### config.mk
export PLATFORM = ihp-sg13g2
export DESIGN_NAME = cell_sync_deglitch_evt
export DESIGN_NICKNAME = d
export VERILOG_FILES = /design/src/rtl/cell_sync_deglitch_evt.sv
export SDC_FILE = /design/constraint.sdc
export NUM_CORES = 1
export LEC_CHECK = 0
export BUFFER_PORTS_ARGS = -buffer_cell sg13g2_buf_2
export CAP_MARGIN = 20
export CORE_MARGIN = 25
export CORE_UTILIZATION = 60
export DETAILED_ROUTE_END_ITERATION = 10
export PLACE_DENSITY = 0.83
export SLEW_MARGIN = 10
export SYNTH_ARGS = -nofsm -noshare
export SYNTH_HDL_FRONTEND = slang
export SYNTH_SLANG_ARGS = --single-unit
### constraint.sdc
create_clock -name CK -period 1.65 [get_ports CK]
set_clock_uncertainty 0.05 [all_clocks]
set_input_delay 0.165 -clock CK [delete_from_list [all_inputs] [get_ports CK]]
set_output_delay 0.165 -clock CK [all_outputs]
set_load 0.02 [all_outputs]
### src/rtl/cell_sync_deglitch_evt.sv
// Deglitch filter for an already-synchronized level, with one-cycle edge pulses and a
// small event FIFO that queues the direction of every accepted edge.
module cell_sync_deglitch_evt #(
  parameter int unsigned FILT_CYC = 4,
  parameter int unsigned DEPTH    = 4,
  parameter bit          INIT     = 1'b0
) (
  input  logic                         CK,
  input  logic                         RN,
  input  logic                         D,
  input  logic                         EN,
  output logic                         Q,
  output logic                         RISE,
  output logic                         FALL,
  output logic                         EVT_VLD,
  input  logic                         EVT_RDY,
  output logic                         EVT_DIR,
  output logic [$clog2(DEPTH+1)-1:0]   EVT_CNT,
  output logic                         OVF,
  input  logic                         OVF_CLR
);

  localparam int unsigned CntW = $clog2(DEPTH + 1);
  localparam int unsigned PtrW = $clog2(DEPTH);

  localparam logic [0:0] ST_STABLE  = 1'b0;
  localparam logic [0:0] ST_QUALIFY = 1'b1;

  localparam logic [7:0]      FiltCyc = 8'(FILT_CYC);
  localparam logic [CntW-1:0] DepthC  = CntW'(DEPTH);

  // ---------------------------------------------------------------------------
  // Qualification filter
  // ---------------------------------------------------------------------------
  logic [0:0] state_q, state_d;
  logic [7:0] cnt_q, cnt_d;
  logic       q_q, q_d;
  logic       rise_q, rise_d;
  logic       fall_q, fall_d;
  logic       accept;

  always_comb begin
    state_d = state_q;
    cnt_d   = cnt_q;
    q_d     = q_q;
    rise_d  = 1'b0;
    fall_d  = 1'b0;
    accept  = 1'b0;
    if (EN) begin
      case (state_q)
        ST_STABLE: begin
          cnt_d = 8'd0;
          if (D != q_q) begin
            if (FiltCyc == 8'd1) begin
              accept = 1'b1;
            end else begin
              state_d = ST_QUALIFY;
              cnt_d   = 8'd1;
            end
          end
        end
        ST_QUALIFY: begin
          if (D == q_q) begin
            // Level returned before qualifying: treat it as a glitch.
            state_d = ST_STABLE;
            cnt_d   = 8'd0;
          end else if (cnt_q + 8'd1 == FiltCyc) begin
            accept  = 1'b1;
            state_d = ST_STABLE;
            cnt_d   = 8'd0;
          end else begin
            cnt_d = cnt_q + 8'd1;
          end
        end
        default: begin
          state_d = ST_STABLE;
          cnt_d   = 8'd0;
        end
      endcase
      if (accept) begin
        q_d    = D;
        rise_d = D;
        fall_d = ~D;
      end
    end else begin
      state_d = ST_STABLE;
      cnt_d   = 8'd0;
    end
  end

  always_ff @(posedge CK) begin
    if (!RN) begin
      state_q <= ST_STABLE;
      cnt_q   <= 8'd0;
      q_q     <= INIT;
      rise_q  <= 1'b0;
      fall_q  <= 1'b0;
    end else begin
      state_q <= state_d;
      cnt_q   <= cnt_d;
      q_q     <= q_d;
      rise_q  <= rise_d;
      fall_q  <= fall_d;
    end
  end

  // ---------------------------------------------------------------------------
  // Event FIFO: the registered edge pulse is the push request, so an event
  // becomes visible one cycle after Q changes.
  // ---------------------------------------------------------------------------
  logic            mem_q [DEPTH];
  logic [PtrW-1:0] wr_ptr_q, wr_ptr_d;
  logic [PtrW-1:0] rd_ptr_q, rd_ptr_d;
  logic [CntW-1:0] fcnt_q, fcnt_d;
  logic            dir_q, dir_d;
  logic            ovf_q, ovf_d;
  logic            push, push_dir, full, pop, wr_en, drop;

  always_comb begin
    push     = rise_q | fall_q;
    push_dir = rise_q;
    full     = (fcnt_q == DepthC);
    pop      = (fcnt_q != '0) & EVT_RDY;
    wr_en    = push & (~full | pop);
    drop     = push & full & ~pop;

    wr_ptr_d = wr_en ? wr_ptr_q + PtrW'(1) : wr_ptr_q;
    rd_ptr_d = pop   ? rd_ptr_q + PtrW'(1) : rd_ptr_q;

    fcnt_d = fcnt_q;
    if (wr_en && !pop) begin
      fcnt_d = fcnt_q + CntW'(1);
    end else if (!wr_en && pop) begin
      fcnt_d = fcnt_q - CntW'(1);
    end

    // Registered head: bypass the write when the entry being written becomes the head.
    dir_d = dir_q;
    if (fcnt_d != '0) begin
      if (wr_en && (rd_ptr_d == wr_ptr_q)) begin
        dir_d = push_dir;
      end else begin
        dir_d = mem_q[rd_ptr_d];
      end
    end

    ovf_d = ovf_q;
    if (drop) begin
      ovf_d = 1'b1;
    end else if (OVF_CLR) begin
      ovf_d = 1'b0;
    end
  end

  always_ff @(posedge CK) begin
    if (wr_en) begin
      mem_q[wr_ptr_q] <= push_dir;
    end
  end

  always_ff @(posedge CK) begin
    if (!RN) begin
      wr_ptr_q <= '0;
      rd_ptr_q <= '0;
      fcnt_q   <= '0;
      dir_q    <= 1'b0;
      ovf_q    <= 1'b0;
    end else begin
      wr_ptr_q <= wr_ptr_d;
      rd_ptr_q <= rd_ptr_d;
      fcnt_q   <= fcnt_d;
      dir_q    <= dir_d;
      ovf_q    <= ovf_d;
    end
  end

  assign Q       = q_q;
  assign RISE    = rise_q;
  assign FALL    = fall_q;
  assign EVT_VLD = (fcnt_q != '0);
  assign EVT_DIR = dir_q;
  assign EVT_CNT = fcnt_q;
  assign OVF     = ovf_q;

endmodule

==> impl_metrics.env, run 1 <==
export IMPL_status="complete, no violations"
export IMPL_grt_pass1_wl_um=6510
export IMPL_post_cts_resized=0
export IMPL_wl_metal3_um=1450
export IMPL_clock_tree_root_cell="buf_2"
export IMPL_gr_usage_all_layers=0.0422
export IMPL_r2r_end="mem_q[1]$_DFFE_PP_"
export IMPL_slew_headroom=0.903
export IMPL_reg2reg_slack_ns=0.43
export IMPL_drc_errors=0
export IMPL_gp_congestion=0.476
export IMPL_critPathLaunchType="flip-flop"
export IMPL_antenna_cells=0
export IMPL_min_period_ns=1.22
export IMPL_syn_to_final_growth_pct=12.2
export IMPL_power_density_mw_per_mm2=355
export IMPL_die_w_um=116
export IMPL_final_hold_viol_count=0
export IMPL_tns_ns=0
export IMPL_tap_cells=0
export IMPL_post_cts_repair_setup_buffers=0
export IMPL_crit_start="EVT_CNT[2]$_SDFF_PN0_"
export IMPL_wl_metal2_um=2150
export IMPL_vias_per_cell=5.64
export IMPL_drt_total_wl_um=3900
export IMPL_clock_latency_ns=0.20
export IMPL_period_share=0.742
export IMPL_max_freq_ghz=0.817
export IMPL_grt_max_degree=9
export IMPL_io_pins=15
export IMPL_fin_nets=209
export IMPL_max_slew_worst_pin_slew_ns=0.243
export IMPL_p_total_mw=1.03
export IMPL_drive_above_1_share=0.152
export IMPL_placeableCoreArea_mm2=0.00392
export IMPL_firstDrtPassIters=4
export IMPL_crit_path_end="mem_q[1]$_DFFE_PP_"
export IMPL_path_clk_slew_ns=0.08
export IMPL_min_delay_path_class="input port to flip-flop"
export IMPL_cts_max_level=2
export IMPL_setup_violations_final=0
export IMPL_crit_type="flip-flop to flip-flop"
export IMPL_end_kind="flip-flop"
export IMPL_cp_num_buf_inv=0
export IMPL_initial_utilization=0.659
export IMPL_row_count=16
export IMPL_timing_rr_start="EVT_CNT[2]$_SDFF_PN0_"
export IMPL_crit_family="simple AND/OR/NAND/NOR gates"
export IMPL_numCtsBuffers=5
export IMPL_first_iter_violations=107
export IMPL_die_area_mm2=0.0134
export IMPL_synth_seq_cells=25
export IMPL_cp_required_ns=1.69
export IMPL_netlist_area_mm2=0.00258
export IMPL_cp_slowest_stage_delay_ns=0.29
export IMPL_dieHeight_um=116
export IMPL_syn_area_per_cell_um2=16.2
export IMPL_worstPathArrival_ns=1.27
export IMPL_syn_inst=159
export IMPL_grt_pass1_vias=1096
export IMPL_critical_path_max_fanout=8
export IMPL_wl_metal4_um=302
export IMPL_detail_route_wl_per_cell_um=19.1
export IMPL_reg2reg_depth=6
export IMPL_post_route_util=0.739
export IMPL_via_count=1150
export IMPL_p_leak_nw=77.6
export IMPL_maxCapViolCount=0
export IMPL_drv_fanout=0
export IMPL_highest_layer="Metal4"
export IMPL_portBuffers=14
export IMPL_crit_slowest_cell="dfrbpq_1"
export IMPL_gr_total_overflow=0
export IMPL_rsz0062_at_grt="false"
export IMPL_ys_flop_type="dfrbpq_1"
export IMPL_path_depth=6
export IMPL_hold_buffers=0
export IMPL_drv_slew=0
export IMPL_final_antenna_net_count=0
export IMPL_tritoncts="built"
export IMPL_yosysUniqueCellTypes=34
export IMPL_fillers=176
export IMPL_ys_seq_area_frac=0.474
export IMPL_dpl_hpwl_um=3090
export IMPL_antenna_found_initial=0
export IMPL_irDropWorstVdd_mv=3.93
export IMPL_yosys_warnings=1
export IMPL_worstPathCellList="nand2b_1 > nor3_1 > nor2_2 > nand2_1 > or2_1 > mux2_1"
export IMPL_cts_sinks=25
export IMPL_clk_path_buf_depth=2
==> how the worst min path moves through the flow <==
stage	startpoint	endpoint	slack [ns]	cells after the start
after global routing	D	FALL$_SDFF_PN0_	0.01	2
after detailed placement	mem_q[3]$_DFFE_PP_	mem_q[3]$_DFFE_PP_	0.26	2
final	D	FALL$_SDFF_PN0_	0.04	2
after CTS	D	FALL$_SDFF_PN0_	0.03	2
after floorplan	D	FALL$_SDFF_PN0_	0.17	1
after global placement	mem_q[3]$_DFFE_PP_	mem_q[3]$_DFFE_PP_	0.25	2
==> cell usage in the layout, fill, tap and decap left out, types with 4 or more instances in the layout <==
cell       n
nand3b_1   4
a21oi_1    7
o21ai_1   12
and2_1     8
xnor2_1   10
tiehi     25
inv_1     13
dfrbpq_1  25
nor3_1     9
or2_1      4
nor2_1    16
a21oi_2    4
buf_2     19
nand2_1   12
nand3_1    5
==> where the power goes <==
part           internal [mW]  switching [mW]
registers              0.813         0.00134
clock network         0.0664           0.124
logic                0.00637          0.0174
total                  0.885           0.143
==> metrics by stage <==
| stage | worst slack, ns | instance area, um^2 | instances | hold slack [ns] |
|---|---|---|---|---|
| after global routing | 0.297 | 2900 | 204 | 0.0128 |
| after CTS | 0.424 | 2900 | 204 | 0.0282 |
| after global placement | 0.455 | 2840 | 196 | 0.246 |
| final | 0.426 | 2900 | 204 | 0.0395 |
| after detailed placement | 0.381 | 2840 | 196 | 0.255 |
| after floorplan | 0.455 | 2760 | 183 | 0.174 |
==> worst register-to-register path, delay by kind of cell, from the launching register on <==
kind / cells / stage delay, ns
DFF: 1 / 0.29
and+or+nand+nor: 5 / 0.62
muxes: 1 / 0.17
==> area by class of cell <==
| type | instances | area [um^2] | area share |
|---|---|---|---|
| multi-input cells | 118 | 1220 | 0.421 |
| inverters | 12 | 68.9 | 0.0238 |
| flip-flops and latches | 25 | 1220 | 0.423 |
| clock buffers | 5 | 45.4 | 0.0157 |
| clock inverters | 3 | 16.3 | 0.00564 |
| tie cells | 25 | 181 | 0.0626 |
| repair buffers | 16 | 142 | 0.0488 |
==> synthesized netlist by cell type (3+ instances only) <==
library cell  instances  area, um^2
xor2_1                3        43.5
a21oi_2               4        58.1
and2_1                8        72.6
nand2_1              12        87.1
nand3b_1              4        50.8
nor4_1                3        32.7
o21ai_1              12         109
nor2_1               16         116
or2_1                 4        36.3
nand3_1               5        45.4
nor3_1                9        81.6
xnor2_1              10         145
a21oi_1               7        63.5
a22oi_1               3        32.5
inv_1                10        54.4
dfrbpq_1             25        1220
==> per-layer routing <==
metal / up-vias / track usage
Metal1: 622 / -
Metal2: 475 / 0.119
Metal3: 53 / 0.0569
Metal4: 0 / 0
Metal5: - / 0
==> cell families (layout without fill, tap and decap cells) <==
group / Yosys count / count (layout) / share of synthesized area
DFF: 25 / 25 / 0.474
other: 1 / 25 / 0.00281
and+or+nand+nor: 75 / 75 / 0.273
xor gates and xnor gates: 13 / 13 / 0.0731
AOI/OAI and AO/OA: 28 / 28 / 0.112
buffers and inverters: 15 / 36 / 0.0506
muxes: 2 / 2 / 0.0141
==> flip-flops by register name (all words and copies together), names as in the netlist <==
name	cells
EVT_CNT	3
EVT_DIR	1
FALL	1
OVF	1
Q	1
RISE	1
cnt_q	8
mem_q	4
rd_ptr_q	2
state_q	1
wr_ptr_q	2
Note: power is estimated with default switching activity, not from simulation.
==> run 2, diff against run 1 <==
--- a/config.mk
+++ b/config.mk
@@ -8,9 +8,9 @@
 export BUFFER_PORTS_ARGS = -buffer_cell sg13g2_buf_2
 export CAP_MARGIN = 20
 export CORE_MARGIN = 25
-export CORE_UTILIZATION = 60
+export CORE_UTILIZATION = 58
 export DETAILED_ROUTE_END_ITERATION = 10
-export PLACE_DENSITY = 0.83
+export PLACE_DENSITY = 0.8
 export SLEW_MARGIN = 10
 export SYNTH_ARGS = -nofsm -noshare
 export SYNTH_HDL_FRONTEND = slang
==> constraint.sdc (replaced) <==
create_clock -name CK -period 1.22 [get_ports CK]
set_clock_uncertainty 0.05 [all_clocks]
set_input_delay 0.122 -clock CK [delete_from_list [all_inputs] [get_ports CK]]
set_output_delay 0.122 -clock CK [all_outputs]
set_load 0.02 [all_outputs]
==> impl_metrics.env, run 2 (same netlist as run 1, synthesis figures left out) <==
export IMPL_status="finished with violations"
export IMPL_violations="setup timing"
export IMPL_antenna_cells=0
export IMPL_path_clk_slew_ns=0.08
export IMPL_vias_per_cell=5.68
export IMPL_min_period_ns=1.23
export IMPL_portBuffers=14
export IMPL_clock_tree_root_cell="buf_2"
export IMPL_dieHeight_um=117
export IMPL_cts_max_level=2
export IMPL_firstDrtPassIters=4
export IMPL_p_leak_nw=92.6
export IMPL_mostFrequentLayoutCells="25 x tiehi, 22 x dfrbpq_1, 19 x buf_2"
export IMPL_crit_path_end="Q$_SDFFE_PN0P_"
export IMPL_gr_usage_all_layers=0.0448
export IMPL_tns_ns=-0.00712
export IMPL_setup_violations_final=1
export IMPL_crit_start="cnt_q[3]$_SDFF_PP0_"
export IMPL_end_kind="flip-flop"
export IMPL_dpl_hpwl_um=3360
export IMPL_final_hold_viol_count=0
export IMPL_grt_pass1_wl_um=6950
export IMPL_maxCapViolCount=0
export IMPL_min_delay_path_class="input port to flip-flop"
export IMPL_numCtsBuffers=5
export IMPL_gp_congestion=0.484
export IMPL_gr_total_overflow=0
export IMPL_grt_max_degree=9
export IMPL_fin_nets=217
export IMPL_drv_fanout=0
export IMPL_timing_rr_start="cnt_q[3]$_SDFF_PP0_"
export IMPL_largest_reg_flops=8
export IMPL_min_from="RN"
export IMPL_period_share=1.01
export IMPL_row_count=17
export IMPL_final_antenna_net_count=0
export IMPL_detail_route_wl_per_cell_um=20.3
export IMPL_io_pins=15
export IMPL_drv_slew=0
export IMPL_critical_path_max_fanout=4
export IMPL_placeableCoreArea_mm2=0.00426
export IMPL_top_register="cnt_q"
export IMPL_antenna_found_initial=0
export IMPL_via_count=1204
export IMPL_die_w_um=117
export IMPL_p_total_mw=1.40
export IMPL_critPathLaunchType="flip-flop"
export IMPL_max_freq_ghz=0.815
export IMPL_cp_required_ns=1.25
export IMPL_setup_ws_ns=-0.00712
export IMPL_tritoncts="built"
export IMPL_crit_type="flip-flop to flip-flop"
export IMPL_fillers=204
export IMPL_clock_latency_ns=0.21
export IMPL_syn_to_final_growth_pct=15.3
export IMPL_clk_path_buf_depth=2
export IMPL_slew_headroom=0.913
export IMPL_cts_sinks=25
export IMPL_worstPathArrival_ns=1.26
export IMPL_tap_cells=0
export IMPL_power_density_mw_per_mm2=471
export IMPL_final_common_cell="tiehi"
export IMPL_grt_pass1_vias=1124
export IMPL_irDropWorstVdd_mv=7.23
export IMPL_die_area_mm2=0.0136
export IMPL_r2r_end="Q$_SDFFE_PN0P_"
export IMPL_reg2reg_slack_ns=-0.007
export IMPL_drt_total_wl_um=4310
export IMPL_first_iter_violations=93
export IMPL_max_slew_worst_pin_slew_ns=0.219
export IMPL_drc_errors=0
export IMPL_reg2reg_depth=5
export IMPL_initial_utilization=0.607
export IMPL_post_route_util=0.699
export IMPL_drive_above_1_share=0.165
## run 2: cell types whose count changed in the layout (fill, tap and decap cells not counted)
cell | before | now
dfrbpq_2 | 0 | 3
dfrbpq_1 | 25 | 22
buf_1 | 2 | 9
dlygate4sd3_1 | 0 | 1
nor3_2 | 1 | 2
nor3_1 | 9 | 8
## run 2: final cells by class
cell class / count / area (um^2) / share of cell area
sequential: 25 / 1230 / 0.413
clock buffer: 5 / 45.4 / 0.0152
timing repair buffer: 24 / 209 / 0.0701
tie: 25 / 181 / 0.0609
inverter: 12 / 68.9 / 0.0232
multi-input combinational: 118 / 1230 / 0.412
clock inverter: 3 / 16.3 / 0.00548
## run 2: worst min path at each step
stage	to	cells past startpoint	slack [ns]
floorplan	FALL$_SDFF_PN0_	1	0.13
global placement	FALL$_SDFF_PN0_	2	0.21
finish	rd_ptr_q[0]$_SDFF_PN0_	2	0.06
CTS	rd_ptr_q[0]$_SDFF_PN0_	2	0.06
detailed placement	FALL$_SDFF_PN0_	2	0.22
global route	rd_ptr_q[0]$_SDFF_PN0_	2	0.05
## run 2: repair_timing
action | 4_1_cts | 5_1_grt
resized for setup | 0 | 4
hold buffers | 1 | 0
setup endpoints to repair | 0 | 3
setup buffers | 0 | 2
hold endpoints to repair | 1 | 0
## run 2: per-layer routing
layer | routed length (um) | track usage | up-vias | part of all wire
Metal3 | 1580 | 0.0583 | 43 | 0.37
Metal4 | 138 | 0 | 0 | 0.032
Metal2 | 2590 | 0.130 | 520 | 0.60
Metal1 | - | - | 641 | -
Metal5 | 0 | 0 | - | 0
## run 2: worst max-delay path, stage by stage, from the launching register on
cell and delay [ns]:
dfrbpq_2 0.21, or4_1 0.24, nor4_2 0.15, nand3_1 0.17, o21ai_1 0.16, and2_1 0.13
## run 2: metrics by stage
| step | worst slack [ns] | instance area (um^2) | hold slack, ns | instances |
|---|---|---|---|---|
| 2_1_floorplan | 0.0253 | 2760 | 0.131 | 183 |
| 3_3_place_gp | 0.108 | 2870 | 0.213 | 201 |
| 3_5_place_dp | 0.0627 | 2870 | 0.221 | 201 |
| 4_1_cts | 0.0359 | 2950 | 0.0553 | 210 |
| 5_1_grt | -0.0282 | 2980 | 0.0462 | 212 |
| 6_report | -0.00712 | 2980 | 0.0568 | 212 |
## run 2: power breakdown
part           switching, mW  total [mW]  internal [mW]
clock                  0.176       0.266         0.0900
sequential           0.00198        1.10           1.10
combinational         0.0254      0.0366         0.0112
==> run 3, diff against run 2 <==
--- a/config.mk
+++ b/config.mk
@@ -7,7 +7,7 @@
 export LEC_CHECK = 0
 export BUFFER_PORTS_ARGS = -buffer_cell sg13g2_buf_2
 export CAP_MARGIN = 20
-export CORE_MARGIN = 25
+export CORE_MARGIN = 35
 export CORE_UTILIZATION = 58
 export DETAILED_ROUTE_END_ITERATION = 10
 export PLACE_DENSITY = 0.8
==> impl_metrics.env, run 3 (same netlist as run 1, synthesis figures left out) <==
export IMPL_antenna_found_initial=0
export IMPL_cp_required_ns=1.27
export IMPL_min_path_cells=2
export IMPL_min_from="RN"
export IMPL_cts_sinks=25
export IMPL_clock_latency_ns=0.21
export IMPL_cp_slowest_stage_delay_ns=0.23
export IMPL_critical_path_max_fanout=5
export IMPL_p_leak_nw=78.2
export IMPL_fin_nets=217
export IMPL_dpl_hpwl_um=3410
export IMPL_gr_usage_all_layers=0.0327
export IMPL_via_count=1206
export IMPL_pwr_share_clk=0.191
export IMPL_largest_reg_flops=8
export IMPL_end_kind="flip-flop"
export IMPL_portBuffers=14
export IMPL_final_antenna_net_count=0
export IMPL_detail_route_wl_per_cell_um=20.8
export IMPL_antenna_cells=0
export IMPL_row_count=16
export IMPL_tap_cells=0
export IMPL_placeableCoreArea_mm2=0.00401
export IMPL_maxCapViolCount=0
export IMPL_critPathLaunchType="flip-flop"
export IMPL_p_switching_uw=206
export IMPL_reg2reg_depth=7
export IMPL_drc_errors=0
export IMPL_max_freq_ghz=0.882
export IMPL_grt_pass1_wl_um=6840
export IMPL_crit_family="simple AND/OR/NAND/NOR gates"
export IMPL_drv_slew=0
export IMPL_min_delay_path_class="input port to flip-flop"
export IMPL_setup_violations_final=0
export IMPL_gr_total_overflow=0
export IMPL_die_area_mm2=0.0187
export IMPL_cp_num_buf_inv=2
export IMPL_final_hold_viol_count=0
export IMPL_r2r_end="EVT_DIR$_SDFFE_PN0P_"
export IMPL_grt_max_degree=9
export IMPL_drive_above_1_share=0.156
export IMPL_gp_congestion=0.481
export IMPL_path_clk_slew_ns=0.08
export IMPL_io_pins=15
export IMPL_timing_rr_start="EVT_CNT[0]$_SDFF_PN0_"
export IMPL_intPower_mw=1.20
export IMPL_drv_fanout=0
export IMPL_worstPathCellList="buf_1 > nor2b_2 > nand4_1 > inv_1 > a21oi_1 > o21ai_1 > a21oi_2"
export IMPL_wl_metal4_um=157
export IMPL_drt_total_wl_um=4420
export IMPL_whs_endpoint="rd_ptr_q[1]$_SDFF_PN0_"
export IMPL_fillers=183
export IMPL_status="complete, no violations"
export IMPL_numCtsBuffers=5
export IMPL_switching_share=0.146
export IMPL_post_place_ws_ns=0.0743
export IMPL_grt_pass1_vias=1172
export IMPL_firstDrtPassIters=4
export IMPL_worstPathArrival_ns=1.19
export IMPL_p_comb_frac=0.026
export IMPL_die_w_um=137
export IMPL_tritoncts="built"
export IMPL_crit_type="flip-flop to flip-flop"
export IMPL_rsz0062_at_grt="false"
export IMPL_wl_metal3_um=1630
export IMPL_power_density_mw_per_mm2=472
export IMPL_syn_to_final_growth_pct=15.2
export IMPL_crit_slowest_cell="dfrbpq_1"
export IMPL_initial_utilization=0.644
export IMPL_max_slew_worst_pin_slew_ns=0.226
export IMPL_dieHeight_um=137
export IMPL_clk_path_buf_depth=2
export IMPL_regArea_mm2=0.00122
export IMPL_first_iter_violations=71
export IMPL_slew_headroom=0.910
export IMPL_seqPwrFrac=0.783
export IMPL_highest_layer="Metal4"
export IMPL_top_register="cnt_q"
export IMPL_clock_tree_root_cell="buf_2"
export IMPL_min_period_ns=1.13
export IMPL_setup_ws_ns=0.0862
export IMPL_wl_metal2_um=2630
export IMPL_reg2reg_slack_ns=0.09
export IMPL_period_share=0.929
export IMPL_vias_per_cell=5.69
export IMPL_multi_input_area_mm2=0.00123
export IMPL_tns_ns=0
export IMPL_irDropWorstVdd_mv=5.30
export IMPL_cts_max_level=2
export IMPL_mostFrequentLayoutCells="25 x dfrbpq_1, 25 x tiehi, 19 x buf_2"
[run 3: what timing repair did]
item                                    CTS  global route
gates resized for setup                   0             2
hold buffers                              1             0
endpoints found under the setup margin    0             2
endpoints found under the hold margin     1             0
setup buffers                             0             1
[run 3: worst max path at each step]
stage	from	to	slack, ns	cells past startpoint
2_1_floorplan	EVT_CNT[1]$_SDFF_PN0_	EVT_DIR$_SDFFE_PN0P_	0.03	8
3_3_place_gp	EVT_CNT[0]$_SDFF_PN0_	EVT_DIR$_SDFFE_PN0P_	0.06	6
3_5_place_dp	EVT_CNT[0]$_SDFF_PN0_	EVT_DIR$_SDFFE_PN0P_	0.07	6
4_1_cts	EVT_CNT[0]$_SDFF_PN0_	EVT_DIR$_SDFFE_PN0P_	0.06	6
5_1_grt	EVT_CNT[1]$_SDFF_PN0_	EVT_DIR$_SDFFE_PN0P_	0.005	7
6_report	EVT_CNT[0]$_SDFF_PN0_	EVT_DIR$_SDFFE_PN0P_	0.09	7
[run 3: metrics by stage]
step | util | cells | power [mW] | hold WS, ns | instance area, um^2
2_1_floorplan | - | 183 | 1.14 | 0.131 | 2760
3_3_place_gp | 0.719 | 202 | 1.16 | 0.214 | 2880
3_5_place_dp | 0.719 | 202 | 1.16 | 0.219 | 2880
4_1_cts | 0.738 | 211 | 1.41 | 0.0616 | 2960
5_1_grt | 0.743 | 212 | 1.44 | 0.0588 | 2980
6_report | 0.743 | 212 | 1.40 | 0.0703 | 2980
[run 3: cell type report]
type / count / share of cell area
clock buffer: 5 / 0.0152
tie: 25 / 0.0610
clock inverter: 3 / 0.00549
timing repair buffer: 24 / 0.0701
inverter: 12 / 0.0232
sequential: 25 / 0.412
multi-input combinational: 118 / 0.413
[run 3: worst register-to-register path, stage delays in order, from the launching register on]
cell      delay, ns
dfrbpq_1       0.23
buf_1          0.13
nor2b_2        0.15
nand4_1        0.18
inv_1          0.08
a21oi_1        0.04
o21ai_1        0.12
a21oi_2        0.04
[run 3: routing by layer]
metal / track usage / up-vias
Metal2: 0.0886 / 541
Metal3: 0.0452 / 26
Metal4: 0.00197 / 0
Metal1: - / 639
Metal5: 0 / -
[run 3: power by group through the flow]
stage                     combinational [mW]  sequential [mW]  clock, mW
after floorplan                       0.0198             1.12          0
after global placement                0.0317             1.12          0
after detailed placement              0.0323             1.12          0
after CTS                             0.0346             1.10      0.275
after global routing                  0.0409             1.10      0.301
final                                 0.0364             1.10      0.269
